`src/rtl/muldiv_pkg.sv`:
```
// Shared definitions for the MUL/DIV micro-step sequencer and its step counter.
package muldiv_pkg;

    localparam int CNT_W = 4;

    typedef enum logic [2:0] {
        S_IDLE = 3'd0,
        S_T3   = 3'd1,
        S_T4   = 3'd2,
        S_T5   = 3'd3,
        S_T6   = 3'd4,
        S_ABRT = 3'd5
    } state_t;

    localparam logic OP_MUL = 1'b0;
    localparam logic OP_DIV = 1'b1;

endpackage

```
`src/rtl/muldiv_step_counter.sv`:
```
// 4-bit down-counter with load, decrement and zero flag; saturates at zero.
module muldiv_step_counter
    import muldiv_pkg::*;
(
    input  logic             i_clk,
    input  logic             i_rst_n,
    input  logic             i_load,
    input  logic [CNT_W-1:0] i_load_val,
    input  logic             i_dec,
    output logic [CNT_W-1:0] o_count,
    output logic             o_zero
);

    logic [CNT_W-1:0] r_count;

    always_ff @(posedge i_clk or negedge i_rst_n) begin
        if (!i_rst_n) begin
            r_count <= '0;
        end else if (i_load) begin
            r_count <= i_load_val;
        end else if (i_dec && (r_count != '0)) begin
            r_count <= r_count - 1'b1;
        end
    end

    assign o_count = r_count;
    assign o_zero  = (r_count == '0);

endmodule

```
`src/rtl/muldiv_sequencer.sv`:
```
// Drives the T3..T6 bus strobes for MUL/DIV on the shared single-bus datapath.
//   state | meaning
//   IDLE  | waiting for start
//   T3    | Ra -> Y
//   T4    | Rb on bus, ALU settling, Z loaded on last cycle
//   T5    | Z[31:0] -> LO
//   T6    | Z[63:32] -> HI, done
//   ABRT  | one-cycle cancel acknowledge
module muldiv_sequencer
    import muldiv_pkg::*;
#(
    parameter int MUL_CYCLES = 1,
    parameter int DIV_CYCLES = 1
) (
    input  logic       Clock,
    input  logic       Clear_n,
    input  logic       start,
    input  logic       op,
    input  logic [3:0] ra_sel,
    input  logic [3:0] rb_sel,
    input  logic       abort,
    output logic       busy,
    output logic       done,
    output logic       aborted,
    output logic [3:0] reg_sel,
    output logic       Rout,
    output logic       Yin,
    output logic       alu_mul,
    output logic       alu_div,
    output logic       Zin,
    output logic       ZLOout,
    output logic       ZHIout,
    output logic       LOin,
    output logic       HIin,
    output logic [2:0] state_o
);

    localparam logic [CNT_W-1:0] MUL_LOAD = CNT_W'(MUL_CYCLES - 1);
    localparam logic [CNT_W-1:0] DIV_LOAD = CNT_W'(DIV_CYCLES - 1);

    state_t           r_state;
    state_t           w_next;
    logic             r_op;
    logic [3:0]       r_ra;
    logic [3:0]       r_rb;
    logic             w_cnt_load;
    logic [CNT_W-1:0] w_cnt_val;
    logic [CNT_W-1:0] w_cnt;
    logic             w_cnt_zero;

    always @(posedge Clock) begin
        assert (MUL_CYCLES >= 1 && MUL_CYCLES <= 15 && DIV_CYCLES >= 1 && DIV_CYCLES <= 15)
            else $error("muldiv_sequencer: MUL_CYCLES/DIV_CYCLES must be in 1..15");
    end

    always_ff @(posedge Clock or negedge Clear_n) begin
        if (!Clear_n) begin
            r_state <= S_IDLE;
        end else begin
            r_state <= w_next;
        end
    end

    // Operands are captured only on acceptance so later input changes are ignored.
    always_ff @(posedge Clock or negedge Clear_n) begin
        if (!Clear_n) begin
            r_op <= OP_MUL;
            r_ra <= '0;
            r_rb <= '0;
        end else if ((r_state == S_IDLE) && start) begin
            r_op <= op;
            r_ra <= ra_sel;
            r_rb <= rb_sel;
        end
    end

    assign w_cnt_load = (r_state == S_T3) && (w_next == S_T4);
    assign w_cnt_val  = (r_op == OP_DIV) ? DIV_LOAD : MUL_LOAD;

    muldiv_step_counter u_step_counter (
        .i_clk      (Clock),
        .i_rst_n    (Clear_n),
        .i_load     (w_cnt_load),
        .i_load_val (w_cnt_val),
        .i_dec      (r_state == S_T4),
        .o_count    (w_cnt),
        .o_zero     (w_cnt_zero)
    );

    always_comb begin
        w_next = r_state;
        case (r_state)
            S_IDLE: if (start) w_next = S_T3;
            S_T3:   w_next = abort ? S_ABRT : S_T4;
            S_T4: begin
                if (abort)           w_next = S_ABRT;
                else if (w_cnt_zero) w_next = S_T5;
                else                 w_next = S_T4;
            end
            S_T5:   w_next = S_T6;
            S_T6:   w_next = S_IDLE;
            S_ABRT: w_next = S_IDLE;
            default: w_next = S_IDLE;
        endcase
    end

    always_comb begin
        busy    = 1'b0;
        done    = 1'b0;
        aborted = 1'b0;
        reg_sel = '0;
        Rout    = 1'b0;
        Yin     = 1'b0;
        alu_mul = 1'b0;
        alu_div = 1'b0;
        Zin     = 1'b0;
        ZLOout  = 1'b0;
        ZHIout  = 1'b0;
        LOin    = 1'b0;
        HIin    = 1'b0;
        case (r_state)
            S_T3: begin
                busy    = 1'b1;
                reg_sel = r_ra;
                Rout    = 1'b1;
                Yin     = 1'b1;
            end
            S_T4: begin
                busy    = 1'b1;
                reg_sel = r_rb;
                Rout    = 1'b1;
                alu_mul = ~r_op;
                alu_div = r_op;
                Zin     = w_cnt_zero;
            end
            S_T5: begin
                busy   = 1'b1;
                ZLOout = 1'b1;
                LOin   = 1'b1;
            end
            S_T6: begin
                busy   = 1'b1;
                done   = 1'b1;
                ZHIout = 1'b1;
                HIin   = 1'b1;
            end
            S_ABRT:  aborted = 1'b1;
            default: ;
        endcase
    end

    assign state_o = r_state;

endmodule
```
`config.mk`:
```
export PLATFORM = ihp-sg13g2
export DESIGN_NAME = muldiv_sequencer
export DESIGN_NICKNAME = d
export VERILOG_FILES = /design/src/rtl/muldiv_pkg.sv /design/src/rtl/muldiv_step_counter.sv /design/src/rtl/muldiv_sequencer.sv
export SDC_FILE = /design/constraint.sdc
export NUM_CORES = 1
export LEC_CHECK = 0
export ABC_AREA = 1
export BUFFER_PORTS_ARGS = -buffer_cell sg13g2_buf_4
export CORE_MARGIN = 35
export CORE_UTILIZATION = 35
export CTS_CLUSTER_SIZE = 7
export DETAILED_ROUTE_END_ITERATION = 8
export RECOVER_POWER = 50
export SLEW_MARGIN = 0
export SYNTH_ARGS = -nofsm -noshare
export SYNTH_HDL_FRONTEND = slang
export SYNTH_SLANG_ARGS = --single-unit
```
`constraint.sdc`:
```
create_clock -name Clock -period 0.9 [get_ports Clock]
set_input_delay 0.135 -clock Clock [delete_from_list [all_inputs] [get_ports Clock]]
set_output_delay 0.135 -clock Clock [all_outputs]
set_load 0.03 [all_outputs]
```
==> flow_metrics.env <==
export IMPL_cp_max_fo=5
export IMPL_die_area_um2=18500
export IMPL_fp_dieW_um=136
export IMPL_drive_gt1_share_pct=47.8
export IMPL_synth_top_area_cell="dfrbpq_1"
export IMPL_multi_input_area_um2=640
export IMPL_hp_class="in2reg"
export IMPL_htree_levels=2
export IMPL_slowest_delay_ps=220
export IMPL_synth_top_cell_area_share_pct=51.4
export IMPL_relSlewSlack_pct=91.1
export IMPL_peakVddDrop_mv=24.0
export IMPL_status="finished, violations left"
export IMPL_mostFrequentLayoutCell="buf_1"
export IMPL_postSynthAreaPerCell_um2=16.6
export IMPL_synth_xor_area_share_pct=1.90
export IMPL_antenna_found_initial=0
export IMPL_syn2layout_area_growth_pct=59.0
export IMPL_core_area_um2=3980
export IMPL_cap_violations=0
export IMPL_drv_fanout=0
export IMPL_grt_use_metal3_pct=5.53
export IMPL_setup_slack_ps=-180
export IMPL_netlist_area_um2=1520
export IMPL_path_common_cell="buf_4"
export IMPL_hpwlAfterDp_mm=3.09
export IMPL_worst_slew_pin_slew_ps=222
export IMPL_rows=16
export IMPL_cp_arrival_ps=950
export IMPL_slew_viol_final=0
export IMPL_synth_compound_area_share_pct=5.36
export IMPL_grt_util_metal4_pct=0
export IMPL_fin_area_um2=2420
export IMPL_synth_comb_area_leader="simple AND/OR/NAND/NOR gates"
export IMPL_muxShareOfSynthArea_pct=6.43
export IMPL_ff_latch_area_um2=789
export IMPL_leakage_nw=117
export IMPL_gp_congestion=0.542
export IMPL_start_kind="register"
export IMPL_cts_buffers=5
export IMPL_synth_seq_cells=16
export IMPL_cts_hold_buf=0
export IMPL_synth_distinct_cells=23
export IMPL_violations="negative setup slack"
export IMPL_viasPerCell=5.09
export IMPL_grt_pass1_vias=893
export IMPL_synthTopCellsByArea="dfrbpq_1, nand2_1, mux2_2, nor2_1, nand3_1"
export IMPL_min_period_ps=1080
export IMPL_fin_setup_tns_ps=-2180
export IMPL_clk_latency_ps=190
export IMPL_required_ps=760
export IMPL_timing_fmax_ghz=0.926
export IMPL_cts_root_buf="buf_2"
export IMPL_yosysWarnings=1
export IMPL_fin_hold_ws_ps=86.1
export IMPL_grt_usage_pct=3.17
export IMPL_num_fill_cells=224
export IMPL_cellPowerDensity_nw_per_um2=1570
export IMPL_routed_wl_mm=4.18
export IMPL_slowest_stage="dfrbpq_2"
export IMPL_finalHoldViolations=0
export IMPL_synthSimpleGateAreaFrac_pct=24.8
export IMPL_diodes=0
export IMPL_fin_nets=171
export IMPL_setup_violations=21
export IMPL_cts_tree="built"
export IMPL_route_vias_total=810
export IMPL_final_cell_mix="buf_1, buf_4, buf_8, dfrbpq_1, nand2_1"
export IMPL_drc=0
export IMPL_syn_inst=92
export IMPL_start_util_pct=38.3
export IMPL_tap_cells=0
export IMPL_grtUsagemetal2_pct=7.34
export IMPL_grt_pass1_wl_mm=6.16
export IMPL_synthesis_nets=105
export IMPL_ios=32
export IMPL_firstDrtPassIters=4
export IMPL_rsz0062_at_grt="true"
export IMPL_grt_most_used_layer="Metal2"
export IMPL_drtAntennaViolNets=0
export IMPL_wl_per_cell_um=26.3
export IMPL_clk_pin_slew_ps=60
export IMPL_clk_path_buf_depth=2
export IMPL_grt_remaining_overflow=0
export IMPL_grt_max_degree=9
export IMPL_path_class="reg2out"
export IMPL_drt_iter0_markers=26
export IMPL_synth_seq_area_share_pct=51.4
export IMPL_die_h_um=136
export IMPL_cts_sinks=16
export IMPL_period_share_pct=120
export IMPL_skew_ps=6.56
export IMPL_path_cells="nand2_2 > nor2_2 > inv_4 > buf_4 > o21ai_1 > buf_4"
export IMPL_buffer_ports_inserted=31
export IMPL_end_kind="output pin"
export IMPL_postPlaceCellArea_um2=2020
power by group:
part	switching (W)	internal, W
Clock	0.000164	0.000147
Combinational	0.000978	0.00101
Sequential	0.000130	0.00138
Total	0.00127	0.00253
path summary, 6_finish.rpt:
kind | start | endpoint | slack, ps | depth (start not counted)
worst min register to register | r_rb[1] | r_rb[1] | 300 | 2
worst min-delay path | abort | state_o[1] | 90 | 2
worst max register to register | state_o[1] | u_step_counter.o_count[0] | -110 | 8
worst max-delay path | state_o[1] | reg_sel[1] | -180 | 6
max in group asynchronous | Clear_n | r_op | 420 | 2
min in group asynchronous | Clear_n | r_ra[3] | 190 | 1
routing by layer:
layer | wire, µm | up-vias
Metal2 | 2140 | 358
Metal5 | 0 | -
Metal4 | 89 | 0
Metal3 | 1960 | 18
Metal1 | - | 434
cells by family (layout without fill, tap and decap cells):
logic type                Yosys count  count (layout)
muxes                               5               5
buffers and inverters              16              83
AOI/OAI and AO/OA                   9               9
DFF                                16              16
xor gates and xnor gates            2               2
and+or+nand+nor                    44              44
critical path, delay by kind of cell (launching register included):
| family | cells | cell delay, ps |
|---|---|---|
| buffers and inverters | 3 | 270 |
| and+or+nand+nor | 2 | 170 |
| DFF | 1 | 220 |
| AOI/OAI and AO/OA | 1 | 100 |
through the flow:
step	utilization, %	total power (W)	cells	setup slack, ps
after floorplan	-	0.00249	92	-73.7
after global placement	50.8	0.00307	131	8.56
after detailed placement	50.8	0.00309	131	6.57
after CTS	59.6	0.00371	160	-181
after global routing	60.9	0.00404	159	-262
final	60.9	0.00380	159	-180
synthesized netlist by cell type, drive strengths merged:
master,count
nand2,17
dfrbpq,16
nor2,12
inv,11
nand3,6
a21oi,5
buf,5
mux2,5
nor3,4
o21ai,4
nand2b,2
nand3b,2
xnor2,2
nor2b,1
area by class of cell:
type                       instances  share of cell area (%)
multi-input combinational         60                    26.4
inverter                          11                    3.29
timing repair buffer              64                    35.0
sequential                        16                    32.6
clock buffer                       8                    2.77
repair_timing:
action | 4_1_cts | 5_1_grt
setup endpoints to repair | 16 | 33
pin swaps | 5 | 9
gates resized for setup | 23 | 13
setup buffers | 22 | 5
sequential cells by signal (all words and copies together), names as in the netlist:
name                    flops
r_ra                        4
u_step_counter.o_count      4
state_o                     3
r_rb                        4
r_op                        1
No activity file was read; power rests on OpenSTA's default activity.
